File: config.mk
export PLATFORM = ihp-sg13g2
export DESIGN_NAME = extend_unit
export DESIGN_NICKNAME = d
export VERILOG_FILES = /design/src/rtl/extend_unit.sv
export SDC_FILE = /design/constraint.sdc
export NUM_CORES = 1
export LEC_CHECK = 0
export ABC_AREA = 1
export ABC_CLOCK_PERIOD_IN_PS = 1830
export BUFFER_PORTS_ARGS = -buffer_cell sg13g2_buf_2
export CAP_MARGIN = 20
export CORE_AREA = 18 18 130 133
export DETAILED_ROUTE_END_ITERATION = 8
export DIE_AREA = 0 0 148 151
export PLACE_DENSITY_LB_ADDON = 0.08
export SLEW_MARGIN = 20
export SYNTH_ARGS = -nofsm -noshare
export SYNTH_HDL_FRONTEND = slang
export SYNTH_SLANG_ARGS = --single-unit
File: constraint.sdc
create_clock -name CLK -period 1.83 [get_ports CLK]
set_input_delay 0.0915 -clock CLK [delete_from_list [all_inputs] [get_ports CLK]]
set_output_delay 0.0915 -clock CLK [all_outputs]
set_load 0.02 [all_outputs]
File: src/rtl/extend_unit.sv
// Sign/zero extension unit with lane selection, behind a two-entry elastic buffer.
// Results leave one cycle after acceptance and in acceptance order.
module extend_unit #(
    parameter  int unsigned INSIZE  = 16,
    parameter  int unsigned OUTSIZE = 32,
    localparam int unsigned LANEW   = (INSIZE / 8 > 2) ? $clog2(INSIZE / 8) : 1
) (
    input  logic               CLK,
    input  logic               RESET,
    input  logic               in_valid,
    output logic               in_ready,
    input  logic [INSIZE-1:0]  in_data,
    input  logic [2:0]         mode,
    input  logic [LANEW-1:0]   sel,
    output logic               out_valid,
    input  logic               out_ready,
    output logic [OUTSIZE-1:0] out_data,
    output logic               out_err
);

    localparam int unsigned EXTW   = OUTSIZE - INSIZE;
    localparam int unsigned HALVES = INSIZE / 16;

    logic [LANEW-1:0]   hsel;
    logic [7:0]         lane_b;
    logic [15:0]        lane_h;
    logic [OUTSIZE-1:0] res_data_c;
    logic               res_err_c;

    logic               skid_valid;
    logic [OUTSIZE-1:0] skid_data;
    logic               skid_err;

    logic               out_valid_n, skid_valid_n, out_err_n, skid_err_n;
    logic [OUTSIZE-1:0] out_data_n, skid_data_n;
    logic               accept, load_out;

    // Extension result for the beat currently offered.
    always_comb begin
        hsel       = sel >> 1;
        lane_b     = 8'(in_data >> {sel, 3'b000});
        lane_h     = 16'(in_data >> {hsel, 4'b0000});
        res_data_c = '0;
        res_err_c  = 1'b0;
        case (mode)
            3'b000: res_data_c = OUTSIZE'($signed(in_data));
            3'b001: res_data_c = OUTSIZE'(in_data);
            3'b010: res_data_c = {in_data, {EXTW{1'b0}}};
            3'b011: res_data_c = OUTSIZE'($signed(lane_b));
            3'b100: res_data_c = OUTSIZE'(lane_b);
            3'b101, 3'b110: begin
                // A half lane beyond the field is treated like the reserved mode.
                if (32'(hsel) >= HALVES) begin
                    res_err_c = 1'b1;
                end else if (mode == 3'b101) begin
                    res_data_c = OUTSIZE'($signed(lane_h));
                end else begin
                    res_data_c = OUTSIZE'(lane_h);
                end
            end
            default: res_err_c = 1'b1;
        endcase
    end

    assign accept   = in_valid & in_ready;
    assign load_out = ~out_valid | out_ready;

    // Next state of the output and skid registers.
    always_comb begin
        out_valid_n  = out_valid;
        out_data_n   = out_data;
        out_err_n    = out_err;
        skid_valid_n = skid_valid;
        skid_data_n  = skid_data;
        skid_err_n   = skid_err;
        if (load_out) begin
            if (skid_valid) begin
                out_valid_n  = 1'b1;
                out_data_n   = skid_data;
                out_err_n    = skid_err;
                skid_valid_n = 1'b0;
                skid_data_n  = '0;
                skid_err_n   = 1'b0;
            end else if (accept) begin
                out_valid_n = 1'b1;
                out_data_n  = res_data_c;
                out_err_n   = res_err_c;
            end else begin
                out_valid_n = 1'b0;
                out_data_n  = '0;
                out_err_n   = 1'b0;
            end
        end else if (accept) begin
            skid_valid_n = 1'b1;
            skid_data_n  = res_data_c;
            skid_err_n   = res_err_c;
        end
    end

    always_ff @(posedge CLK or posedge RESET) begin
        if (RESET) begin
            out_valid  <= 1'b0;
            out_data   <= '0;
            out_err    <= 1'b0;
            skid_valid <= 1'b0;
            skid_data  <= '0;
            skid_err   <= 1'b0;
            in_ready   <= 1'b1;
        end else begin
            out_valid  <= out_valid_n;
            out_data   <= out_data_n;
            out_err    <= out_err_n;
            skid_valid <= skid_valid_n;
            skid_data  <= skid_data_n;
            skid_err   <= skid_err_n;
            in_ready   <= ~skid_valid_n;
        end
    end

endmodule

Yosys cells after proc, flatten, opt, wreduce, memory -nomap -nowiden. Index checks and enable logic that the tools add are counted.

Bits in registers: 69. Latch bits: 0. RAM bits: 0. Bits in read-only memories: 0. Bits of input ports: 24. Output and inout port bits: 35. Word-level logic and storage cells: 41. Memories kept: 0.

Add/subtract/negate cells: 0. Multipliers: 0. Divide/modulo/power cells: 0. Order comparisons: 0. Eq/ne operators: 7. Shift-type cells: 1. Multiplexer cells: 17. Bitwise gates (word level): 4. Reduce and logical (&&, ||, !) cells: 5.

Operator list (number): 32-bit two-way mux (6); 32-bit case mux with 6 select lines (1); 16-bit by 4-bit >> shifter with 8-bit output (1); 1-bit two-way mux (10); 3-bit == test (second input constant) (3); 7-bit OR reduction (1); 3-bit by 2-bit == test with 1-bit output (second input constant) (2); 3-bit by 1-bit == test with 1-bit output (second input constant) (1); 3-bit logical NOT (1); 2-bit != test (second input constant) (1); 1-bit inverter (2); 2-bit AND reduction (1); 2-bit nonzero test (1); 2-bit OR reduction (1); 1-bit bitwise AND (1); 1-bit OR (1).

Depth between registers and ports, before layout. Gate-level depths: netlist (run 1).

Depth in word-level cells: 5. Gate-level depth with buffers: 9. Gate-level depth less buffers: 8.

Least setup slack after synthesis (run 1). OpenSTA, ideal clock, no wires.

Path kind: reg2reg. Start point: register out_valid. End point: register skid_data[0]. Library setup time: 0.126 ns. Arrival time: 0.912 ns. Required time: 1.704 ns. Setup slack: 0.791 ns. Stages on the path, launching flop included: 10. Buffers on the path: 2. Clock period less this slack: 1.039 ns. Cell sequence: dfrbpq_1 > nor2b_1 > buf_2 > inv_2 > nand2_1 > inv_1 > nor2_1 > inv_2 > buf_8 > o21ai_1.

Word-level cells in the longest chain between the ends: 4. Elaborated cells between the ends (all ways): 6. Those cells by class: eq/ne: 1; mux: 1; bitwise: 2; reduce/logical: 2.

RTL lines: from (decl) (line 15) `output logic out_valid,`; from (signal assigned) (line 110) `out_valid <= out_valid_n;`; 1-bit inverter * (line 66) `assign load_out = ~out_valid | out_ready;`; 1-bit OR * (line 66); 2-bit != test (no source line) or 2-bit nonzero test (tied branches); 2-bit AND reduction (no source line); to (signal assigned) (line 114) `skid_data <= skid_data_n;`; to (decl) (line 31) `logic [OUTSIZE-1:0] skid_data;`.

Mark *: on every way between the ends. The rest lies on a longest branch, timed or not. A chain may end at the register's enable or synchronous reset.

Final worst setup path (run 1).
Start point: register out_valid. End point: register skid_data[5].

The elaborated chain is that of the path after synthesis.

==> results of run 1 <==
==> critical path: cells and delay by family, from the launching register on <==
kind / cells / cell delay, ns
buf+inv: 3 / 0.46
simple gates: 3 / 0.64
flops: 1 / 0.18
compound gates: 1 / 0.09
==> synthesized netlist by cell type <==
library cell | number | share of area [%]
nor3_2 | 3 | 0.80
nand3_1 | 9 | 1.3
inv_2 | 2 | 0.24
nand2b_1 | 2 | 0.29
and2_1 | 1 | 0.15
buf_2 | 7 | 1.0
dfrbpq_1 | 69 | 55
o21ai_1 | 45 | 6.6
inv_1 | 46 | 4.1
nor2b_1 | 2 | 0.29
a22oi_1 | 24 | 4.2
nand2_1 | 164 | 19
a21oi_2 | 1 | 0.24
a21oi_1 | 19 | 2.8
buf_8 | 2 | 0.77
buf_1 | 11 | 1.3
nor2_1 | 13 | 1.5
==> what timing repair did <==
action,in CTS,in global routing
endpoints found under the setup margin,0,0
endpoints found under the hold margin,3,0
hold buffers,1,0
==> where the power goes <==
part | switching, mW | total, mW | internal (mW)
logic | 0.318 | 0.496 | 0.178
registers | 0.0742 | 2.42 | 2.35
clock network | 0.435 | 1.11 | 0.676
total | 0.827 | 4.03 | 3.20
==> sequential cells by signal (all words and copies together), names as in the netlist <==
signal / flops
out_data: 32
skid_data: 32
in_ready: 1
out_err: 1
out_valid: 1
skid_err: 1
skid_valid: 1
==> through the flow <==
stage | power [mW] | utilization, % | hold slack (ns) | setup WS [ns]
after global routing | 4.192 | 57.39 | 0.04453 | 0.09717
final | 4.027 | 57.39 | 0.04780 | 0.3447
after floorplan | 2.745 | - | 0.2408 | 0.3263
after CTS | 4.051 | 57.39 | 0.03464 | 0.3392
after detailed placement | 2.941 | 53.68 | 0.2898 | 0.3444
after global placement | 2.933 | 53.68 | 0.2871 | 0.4960
==> metal layers <==
metal / vias to the layer above / global-route usage (%) / routed length [µm]
Metal4: 3 / 0 / 209
Metal2: 1303 / 19.94 / 6454
Metal1: 1607 / - / -
Metal3: 49 / 12.72 / 5597
Metal5: - / 0 / 2
==> layout make-up <==
| cell class | count | area [µm²] | area share (%) |
|---|---|---|---|
| Clock buffer | 17 | 391.9 | 5.408 |
| Inverter | 48 | 264.9 | 3.655 |
| Multi-Input combinational cell | 283 | 2317 | 31.97 |
| Timing Repair Buffer | 99 | 832.8 | 11.49 |
| Clock inverter | 11 | 59.88 | 0.8262 |
| Sequential cell | 69 | 3380 | 46.65 |
==> cells by family after synthesis <==
family,count (synthesis)
buffers and inverters,68
AO/OA/AOI/OAI,89
flip-flops,69
AND/OR/NAND/NOR,194
==> worst min path at each step <==
stage,from,to,slack (ns),depth (start not counted)
finish,in_data[0],skid_data[16]$_DFFE_PP0P_,0.05,5
global route,in_data[7],out_data[23]$_DFFE_PP0P_,0.04,5
CTS,in_data[0],skid_data[16]$_DFFE_PP0P_,0.03,5
detailed placement,skid_data[27]$_DFFE_PP0P_,skid_data[27]$_DFFE_PP0P_,0.29,2
global placement,skid_data[24]$_DFFE_PP0P_,skid_data[24]$_DFFE_PP0P_,0.29,2
floorplan,in_valid,out_valid$_DFFE_PP0P_,0.24,2
==> metrics.csv, run 1 <==
stage;metric;value;unit
sta;RSZ-0062 raised after global routing;no;
critical_path;critical path arrival;1.69;ns
die;die height;151;µm
cells_and_area;ANT cells;0;
global_route;Remaining Overflow, GRT;0;
die;area of the die;22350;µm²
critical_path;most used cell, CP;inv_2;
critical_path;Slowest-stage cell, CP;nor3_2;
sta;Slew Viols, Final;0;
global_route;vias in the first global route;3146;
critical_path;FF-to-FF setup slack;0.34;ns
global_route;Total GRT Usage;7.931;%
sta;Slew headroom;89.06;%
cells_and_area;nets@finish;542;
synth;post-synthesis xor/xnor area fraction;0;%
cells_and_area;most common cell after layout, fill and taps aside;nand2_1;
synth;syn nets;444;
hold_path;Min-Delay Path Class;input pin to flop;
clock_network;Resize count post-CTS;0;
die;Die Wd;148;µm
critical_path;reg2reg start;out_valid$_DFFE_PP0P_;
critical_path;end of the worst register-to-register path;skid_data[5]$_DFFE_PP0P_;
power_and_ir_drop;leakage;365.1;nW
place;Port Buffers;58;
routing;Remaining DRCs;0;
sta;# setup viols final;0;
critical_path;max incr delay on CP;0.25;ns
cells_and_area;layout cell share with drive strength beyond 1;15.37;%
synth;Synth Warn #;1;
cells_and_area;fin cells;527;
sta;period utilization;81.16;%
clock_network;H-tree Lvls;4;
routing;drt wl/cell;23.27;µm
cells_and_area;Final Cell Area;7247;µm²
sta;clock skew;0.004577;ns
synth;Synth Instances;420;
routing;1st-pass router iterations;4;
synth;Synth cell types;17;
place;placed instance area;6779;µm²
routing;Routed Antenna Nets;0;
power_and_ir_drop;PwrDens;555.6;nW/µm²
synth;simple-gate share of the synthesized area;23.74;%
clock_network;number of buffers created by CTS;17;
sta;Slew @ Worst Pin;0.2742;ns
sta;max-fanout violation count;1;
place;post-DP HPWL;9.732;mm
cells_and_area;fill count;742;
clock_network;Clock Pin Slew Worst Setup and Hold Paths;0.03;ns
synth;synthesized area;6153;µm²
clock_network;CTS Root Buffer Type;buf_4;
die;# rows;30;
critical_path;crit path launch type;flop;
die;I/O pin count;59;
critical_path;crit-path cells;nor2b_1 > inv_2 > nor3_2 > nor2_1 > inv_2 > buf_1 > o21ai_1;
sta;post-route minimum period;1.485;ns
routing;DR vias/cell;5.620;
routing;Vias;2962;
run;max cap viols;0;
critical_path;Crit path required time;2.04;ns
critical_path;Max FO, Critical Path;8;
place;RD Place Congestion;0.4948;
global_route;first-pass GRT wire length;19.57;mm
die;starting density of the core;48.72;%
clock_network;CTS tree;done;
die;Tapcells;0;
critical_path;Setup crit end kind;flop;
clock_network;clock insertion delay at the later pin of the skew report;0.33;ns
clock_network;CTS Buffer Depth;2;
critical_path;crit path to;skid_data[5]$_DFFE_PP0P_;
sta;final hold violations;0;
outcome;failing checks;max-fanout violations;
global_route;initial antenna violation count;0;
place;cell count after placement;498;
synth;Avg Synthesized Cell Area;14.65;µm²
critical_path;r2r worst-path depth;7;
die;core area;12630;µm²
clock_network;clock net sink count;69;
sta;Setup TNS Final;0;ns
sta;Fmax;673.3;MHz
synth;Compound-Gate Fraction of Synth Area;13.91;%
routing;total wire length;12.26;mm
cells_and_area;commonest cells after routing, fill and taps aside;nand2_1 (164), dfrbpq_1 (69), buf_2 (58);
synth;largest family of logic cells by synthesized area;simple AND/OR/NAND/NOR gates;
critical_path;Worst Setup SP;out_valid$_DFFE_PP0P_;
synth;mux contribution to synthesized area;0;%
routing;DR iter-0 viols;130;
clock_network;post-CTS setup buffers;0;
global_route;pin count of the biggest net entering global routing;17;
cells_and_area;area delta synth->final;17.78;%
power_and_ir_drop;VDD IR max;5.793;mV
outcome;status;complete, but fails checks;
synth;flops & latches, synth;69;
synth;Seq/Total Area, Yosys;54.95;%
critical_path;critical path class;flop to flop;
Power figures use the tool's default switching activity.
==> inputs of run 2 (changes only) <==
--- a/config.mk
+++ b/config.mk
@@ -5,13 +5,13 @@
 export SDC_FILE = /design/constraint.sdc
 export NUM_CORES = 1
 export LEC_CHECK = 0
-export ABC_AREA = 1
-export ABC_CLOCK_PERIOD_IN_PS = 1830
+export ABC_AREA = 0
+export ABC_CLOCK_PERIOD_IN_PS = 1300
 export BUFFER_PORTS_ARGS = -buffer_cell sg13g2_buf_2
 export CAP_MARGIN = 20
-export CORE_AREA = 18 18 130 133
+export CORE_AREA = 18 18 133 136
 export DETAILED_ROUTE_END_ITERATION = 8
-export DIE_AREA = 0 0 148 151
+export DIE_AREA = 0 0 151 154
 export PLACE_DENSITY_LB_ADDON = 0.08
 export SLEW_MARGIN = 20
 export SYNTH_ARGS = -nofsm -noshare
==> constraint.sdc (replaced) <==
create_clock -name CLK -period 1.3 [get_ports CLK]
set_input_delay 0.065 -clock CLK [delete_from_list [all_inputs] [get_ports CLK]]
set_output_delay 0.065 -clock CLK [all_outputs]
set_load 0.02 [all_outputs]
==> metrics.csv, run 2 <==
stage;metric;value;unit
hold_path;Min-Delay Path Class;input pin to flop;
power_and_ir_drop;PwrDens;765.4;nW/µm²
synth;Synth Warn #;1;
power_and_ir_drop;VDD IR max;7.697;mV
clock_network;CTS Buffer Depth;2;
routing;drt wl/cell;28.36;µm
critical_path;crit path launch type;input pin;
die;I/O pin count;59;
clock_network;clock net sink count;69;
sta;final hold violations;0;
global_route;vias in the first global route;3494;
power_and_ir_drop;Power, Total;5.921;mW
critical_path;WP buf/inv;3;
place;Port Buffers;58;
outcome;status;complete, but fails checks;
die;die height;154;µm
sta;post-route minimum period;1.178;ns
routing;Remaining DRCs;0;
critical_path;Crit path required time;1.50;ns
clock_network;clock insertion delay at the later pin of the skew report;0.33;ns
sta;RSZ-0062 raised after global routing;no;
routing;Vias;3317;
critical_path;CP delay by family, top;buffers and inverters;
critical_path;most used cell, CP;o21ai_1;
sta;Slew @ Worst Pin;0.3627;ns
synth;Seq/Total Area, Yosys;52.88;%
clock_network;H-tree Lvls;4;
cells_and_area;ANT cells;0;
power_and_ir_drop;leakage;375.3;nW
synth;Synth cell types;26;
die;Die Wd;151;µm
synth;flops & latches, synth;69;
routing;total wire length;14.47;mm
die;Tapcells;0;
clock_network;CTS tree;done;
clock_network;CTS Root Buffer Type;buf_4;
synth;top_reg_cell synth;dfrbpq_1;
critical_path;Max FO, Critical Path;8;
cells_and_area;layout cell share with drive strength beyond 1;18.63;%
critical_path;critical path arrival;1.37;ns
sta;max-fanout violation count;1;
cells_and_area;biggest regs;out_data x32, skid_data x32;
global_route;Total GRT Usage;8.714;%
synth;largest area contributor in the netlist;dfrbpq_1;
routing;DR vias/cell;6.504;
routing;1st-pass router iterations;4;
outcome;failing checks;max-fanout violations;
place;RD Place Congestion;0.5342;
clock_network;number of buffers created by CTS;17;
global_route;initial antenna violation count;0;
cells_and_area;commonest cells after routing, fill and taps aside;o21ai_1 (90), dfrbpq_1 (69), buf_2 (62);
routing;Routed Antenna Nets;0;
sta;period utilization;90.58;%
critical_path;crit-path cells;dlygate4sd3_1 > buf_2 > mux2_1 > a22oi_1 > o21ai_1 > buf_1 > a21oi_1 > o21ai_1;
cells_and_area;nets@finish;525;
sta;Slew headroom;85.53;%
synth;Synth Instances;380;
die;area of the die;23250;µm²
place;post-DP HPWL;11.01;mm
synth;syn nets;404;
global_route;Remaining Overflow, GRT;0;
critical_path;Slowest-stage cell, CP;dlygate4sd3_1;
critical_path;critical path class;input pin to flop;
sta;Fmax;849.2;MHz
die;starting density of the core;49.14;%
global_route;pin count of the biggest net entering global routing;17;
sta;Slew Viols, Final;0;
synth;largest cells by area after synthesis;dfrbpq_1 (53%), o21ai_1 (13%), a21o_1 (5.0%), nand2_1 (4.4%), nand3_1 (3.1%);
cells_and_area;most common cell after layout, fill and taps aside;o21ai_1;
die;# rows;30;
clock_network;Resize count post-CTS;0;
routing;DR iter-0 viols;233;
synth;Avg Synthesized Cell Area;16.82;µm²
sta;# setup viols final;0;
synth;Yosys top cell area share;52.88;%
clock_network;Clock Pin Slew Worst Setup and Hold Paths;0.03;ns
sta;Setup TNS Final;0;ns
run;max cap viols;0;
synth;Post-synth top cells;o21ai_1 (90), dfrbpq_1 (69), nand2_1 (39), a21o_1 (25), nand3_1 (22);
synth;synthesized area;6392;µm²
global_route;first-pass GRT wire length;22.77;mm
critical_path;Setup crit end kind;flop;
cells_and_area;area delta synth->final;21.03;%
critical_path;max incr delay on CP;0.35;ns
sta;clock skew;0.004787;ns
die;core area;13010;µm²
synth;count leader, synth;o21ai_1;
## run 2: changes by cell type after synthesis, sizes merged, moves of 5 or more
cell and change:
nand2 -123, nor2b +6, a22oi -20, nand3 +13
inv -44, buf +11, nand2b +9, and3 +5
nand4 +6, o21ai +45, a221oi +13, a21oi +8
a21o +25
## run 2: timing repair
item | 4_1_cts | 5_1_grt
setup buffers | 0 | 0
endpoints found under the hold margin | 14 | 1
hold buffers | 9 | 1
## run 2: layout make-up
| cell class | instances | area, µm² |
|---|---|---|
| Fill cell | 703 | 5273 |
| Sequential cell | 69 | 3380 |
| Timing Repair Buffer | 133 | 1185 |
| Clock buffer | 17 | 391.9 |
| Clock inverter | 11 | 59.88 |
| Inverter | 4 | 23.59 |
| Multi-Input combinational cell | 276 | 2696 |
## run 2: power breakdown
part | total [mW] | switching (mW) | internal [mW]
Clock | 1.57 | 0.615 | 0.952
Combinational | 0.917 | 0.568 | 0.349
Sequential | 3.44 | 0.113 | 3.32
## run 2: through the flow
stage / cells / setup slack [ns] / util (%) / hold slack, ns / instance area (µm²)
3_3_place_gp: 471 / 0.1360 / 54.69 / 0.2698 / 7114
2_1_floorplan: 380 / 0.2458 / - / 0.2063 / 6394
4_1_cts: 509 / 0.1586 / 59.34 / 0.0008172 / 7720
3_5_place_dp: 472 / 0.1375 / 54.74 / 0.2758 / 7122
5_1_grt: 510 / 0.05961 / 59.47 / 0.002864 / 7737
6_report: 510 / 0.1225 / 59.47 / 0.01758 / 7737
## run 2: layer usage
metal / up-vias / GRT usage, % / routed length (µm) / part of all wire, %
Metal2: 1569 / 20.36 / 7206 / 50
Metal3: 68 / 14.96 / 6844 / 47
Metal5: - / 0 / 9 / 0.062
Metal1: 1676 / - / - / -
Metal4: 4 / 0 / 404 / 2.8
## run 2: path summary, 6_finish.rpt
| kind | cells past startpoint | slack (ns) | startpoint | to |
|---|---|---|---|---|
| max | 8 | 0.12 | in_data[7] | out_data[28]$_DFFE_PP0P_ |
| min | 3 | 0.02 | in_data[9] | out_data[25]$_DFFE_PP0P_ |
| max reg2reg | 6 | 0.13 | out_valid$_DFFE_PP0P_ | skid_data[26]$_DFFE_PP0P_ |
| min reg2reg | 2 | 0.28 | skid_data[7]$_DFFE_PP0P_ | skid_data[7]$_DFFE_PP0P_ |
| max in group asynchronous | 6 | 0.27 | RESET | in_ready$_DFF_PP1_ |
| min in group asynchronous | 3 | 0.39 | RESET | skid_data[23]$_DFFE_PP0P_ |
## run 2: tightest hold or removal path: stages
cell	delay (ns)
buf_2	0.10
a21oi_2	0.09
o21ai_1	0.06
## run 2: kinds of logic (layout without fill, tap and decap cells)
group,count (synthesis),in the layout,synth area share (%)
multiplexers,1,1,0.2839
AND/OR/NAND/NOR,114,114,15.47
flip-flops,69,69,52.88
buffers and inverters,35,165,4.939
AO/OA/AOI/OAI,160,160,26.20
XOR/XNOR,1,1,0.2271
==> inputs of run 3 (changes only) <==
==> constraint.sdc (replaced) <==
create_clock -name CLK -period 1.3 [get_ports CLK]
set_input_delay 0 -clock CLK [delete_from_list [all_inputs] [get_ports CLK]]
set_output_delay 0 -clock CLK [all_outputs]
set_load 0.02 [all_outputs]
==> metrics.csv, run 3 (synthesis results as in run 2) <==
stage;metric;value;unit
routing;Metal4 routed WL;434;µm
global_route;vias in the first global route;3392;
outcome;failing checks;max-fanout violations;
hold_path;Min-Delay Path Class;input pin to async pin;
sta;post-route minimum period;1.120;ns
sta;Setup TNS Final;0;ns
die;starting density of the core;49.14;%
die;Tapcells;0;
die;I/O pin count;59;
critical_path;crit path launch type;flop;
place;Port Buffers;58;
critical_path;critical path class;flop to flop;
global_route;first-pass GRT wire length;22.70;mm
routing;Remaining DRCs;0;
place;post-DP HPWL;11.01;mm
global_route;Remaining Overflow, GRT;0;
routing;1st-pass router iterations;4;
sta;# setup viols final;0;
clock_network;CTS tree;done;
die;die height;154;µm
power_and_ir_drop;sw power;1.300;mW
routing;DR vias/cell;6.409;
routing;WL Metal3;6.775;mm
routing;total wire length;14.46;mm
cells_and_area;area delta synth->final;22.65;%
sta;clock skew;0.004241;ns
clock_network;Clock Pin Slew Worst Setup and Hold Paths;0.03;ns
clock_network;clock insertion delay at the later pin of the skew report;0.34;ns
power_and_ir_drop;leakage;372.0;nW
power_and_ir_drop;Combinational Power Share;15.7;%
sta;final hold violations;0;
critical_path;critical path arrival;1.32;ns
global_route;Total GRT Usage;8.770;%
sta;max-fanout violation count;1;
die;area of the die;23250;µm²
sta;RSZ-0062 raised after global routing;no;
clock_network;H-tree Lvls;4;
cells_and_area;layout cell share with drive strength beyond 1;19.84;%
cells_and_area;commonest cells after routing, fill and taps aside;o21ai_1 (90), dfrbpq_1 (69), buf_2 (65);
clock_network;clock net sink count;69;
cells_and_area;utilization after layout;60.27;%
place;pre-CTS setup slack;0.1201;ns
sta;Slew Viols, Final;0;
die;Die Wd;151;µm
sta;final setup margin;0.1803;ns
outcome;status;complete, but fails checks;
clock_network;post-CTS setup buffers;0;
cells_and_area;most common cell after layout, fill and taps aside;o21ai_1;
power_and_ir_drop;internal power;4.642;mW
cells_and_area;nets@finish;529;
place;RD Place Congestion;0.5397;
global_route;pin count of the biggest net entering global routing;17;
critical_path;Setup crit end kind;flop;
power_and_ir_drop;VDD IR max;8.883;mV
power_and_ir_drop;Sequential Power Share;57.9;%
cells_and_area;ANT cells;0;
critical_path;Max FO, Critical Path;8;
cells_and_area;fill count;699;
critical_path;Crit path required time;1.50;ns
routing;Vias;3294;
power_and_ir_drop;PwrDens;757.9;nW/µm²
routing;Routed Antenna Nets;0;
die;core area;13010;µm²
sta;Slew @ Worst Pin;0.3842;ns
routing;drt wl/cell;28.13;µm
power_and_ir_drop;switch share;21.87;%
routing;Metal2 wire length;7.229;mm
clock_network;number of buffers created by CTS;17;
clock_network;CTS Buffer Depth;2;
sta;period utilization;86.13;%
global_route;initial antenna violation count;0;
power_and_ir_drop;clock power share;26.4;%
sta;Fmax;893.1;MHz
routing;DR iter-0 viols;153;
die;# rows;30;
clock_network;CTS Root Buffer Type;buf_4;
sta;Slew headroom;84.68;%
run;max cap viols;0;
cells_and_area;biggest regs;out_data x32, skid_data x32;
==> run 3: timing repair <==
item / CTS / global route
gates resized for setup: 0 / 2
hold buffers: 16 / 0
hold endpoints to repair: 46 / 0
setup endpoints to repair: 0 / 8
==> run 3: per-stage QoR <==
| stage | cells | hold WS (ns) | power (mW) | cell area, µm² |
|---|---|---|---|---|
| 2_1_floorplan | 380 | 0.1413 | 3.988 | 6394 |
| 3_3_place_gp | 470 | 0.2581 | 4.350 | 7118 |
| 3_5_place_dp | 470 | 0.2595 | 4.366 | 7118 |
| 6_report | 514 | 0.02291 | 5.942 | 7840 |
| 4_1_cts | 514 | 0.01304 | 5.964 | 7831 |
| 5_1_grt | 514 | 0.007662 | 6.184 | 7840 |
==> run 3: power by group through the flow <==
stage	combinational (mW)	sequential [mW]	clock, mW
2_1_floorplan	0.452	3.54	0
3_3_place_gp	0.886	3.46	0
3_5_place_dp	0.894	3.47	0
4_1_cts	0.933	3.44	1.59
5_1_grt	1.03	3.47	1.69
6_report	0.930	3.44	1.57
==> run 3: final timing paths <==
| check | startpoint | to | slack, ns | depth (start not counted) |
|---|---|---|---|---|
| worst max-delay path | out_valid$_DFFE_PP0P_ | out_data[25]$_DFFE_PP0P_ | 0.18 | 6 |
| worst min-delay path | RESET | out_data[24]$_DFFE_PP0P_ | 0.02 | 3 |
| worst max register to register | out_valid$_DFFE_PP0P_ | out_data[25]$_DFFE_PP0P_ | 0.18 | 6 |
| worst min register to register | skid_data[9]$_DFFE_PP0P_ | skid_data[9]$_DFFE_PP0P_ | 0.28 | 2 |
| max in group asynchronous | RESET | skid_data[21]$_DFFE_PP0P_ | 0.92 | 4 |
| min in group CLK | in_data[15] | skid_data[15]$_DFFE_PP0P_ | 0.03 | 3 |
==> run 3: cell type report <==
cell class	instances	area, µm²	area share (%)
sequential	69	3380	43.12
multi-input combinational	276	2705	34.51
timing repair buffer	137	1279	16.32
clock buffer	17	391.9	4.999
clock inverter	11	59.88	0.7637
inverter	4	23.59	0.3009
==> run 3: layer usage <==
layer / global-route usage [%] / vias up / part of all wire [%]
Metal1: - / 1688 / -
Metal2: 20.74 / 1538 / 50
Metal3: 14.85 / 65 / 47
Metal4: 0 / 3 / 3.0
Metal5: 0 / - / 0.12
==> run 3: worst max-delay path, stage by stage (launching register included) <==
cell and delay, ns:
dfrbpq_1 0.21, nor2b_2 0.17, buf_1 0.19, buf_1 0.20
a21o_1 0.11, o21ai_1 0.05, o21ai_1 0.05
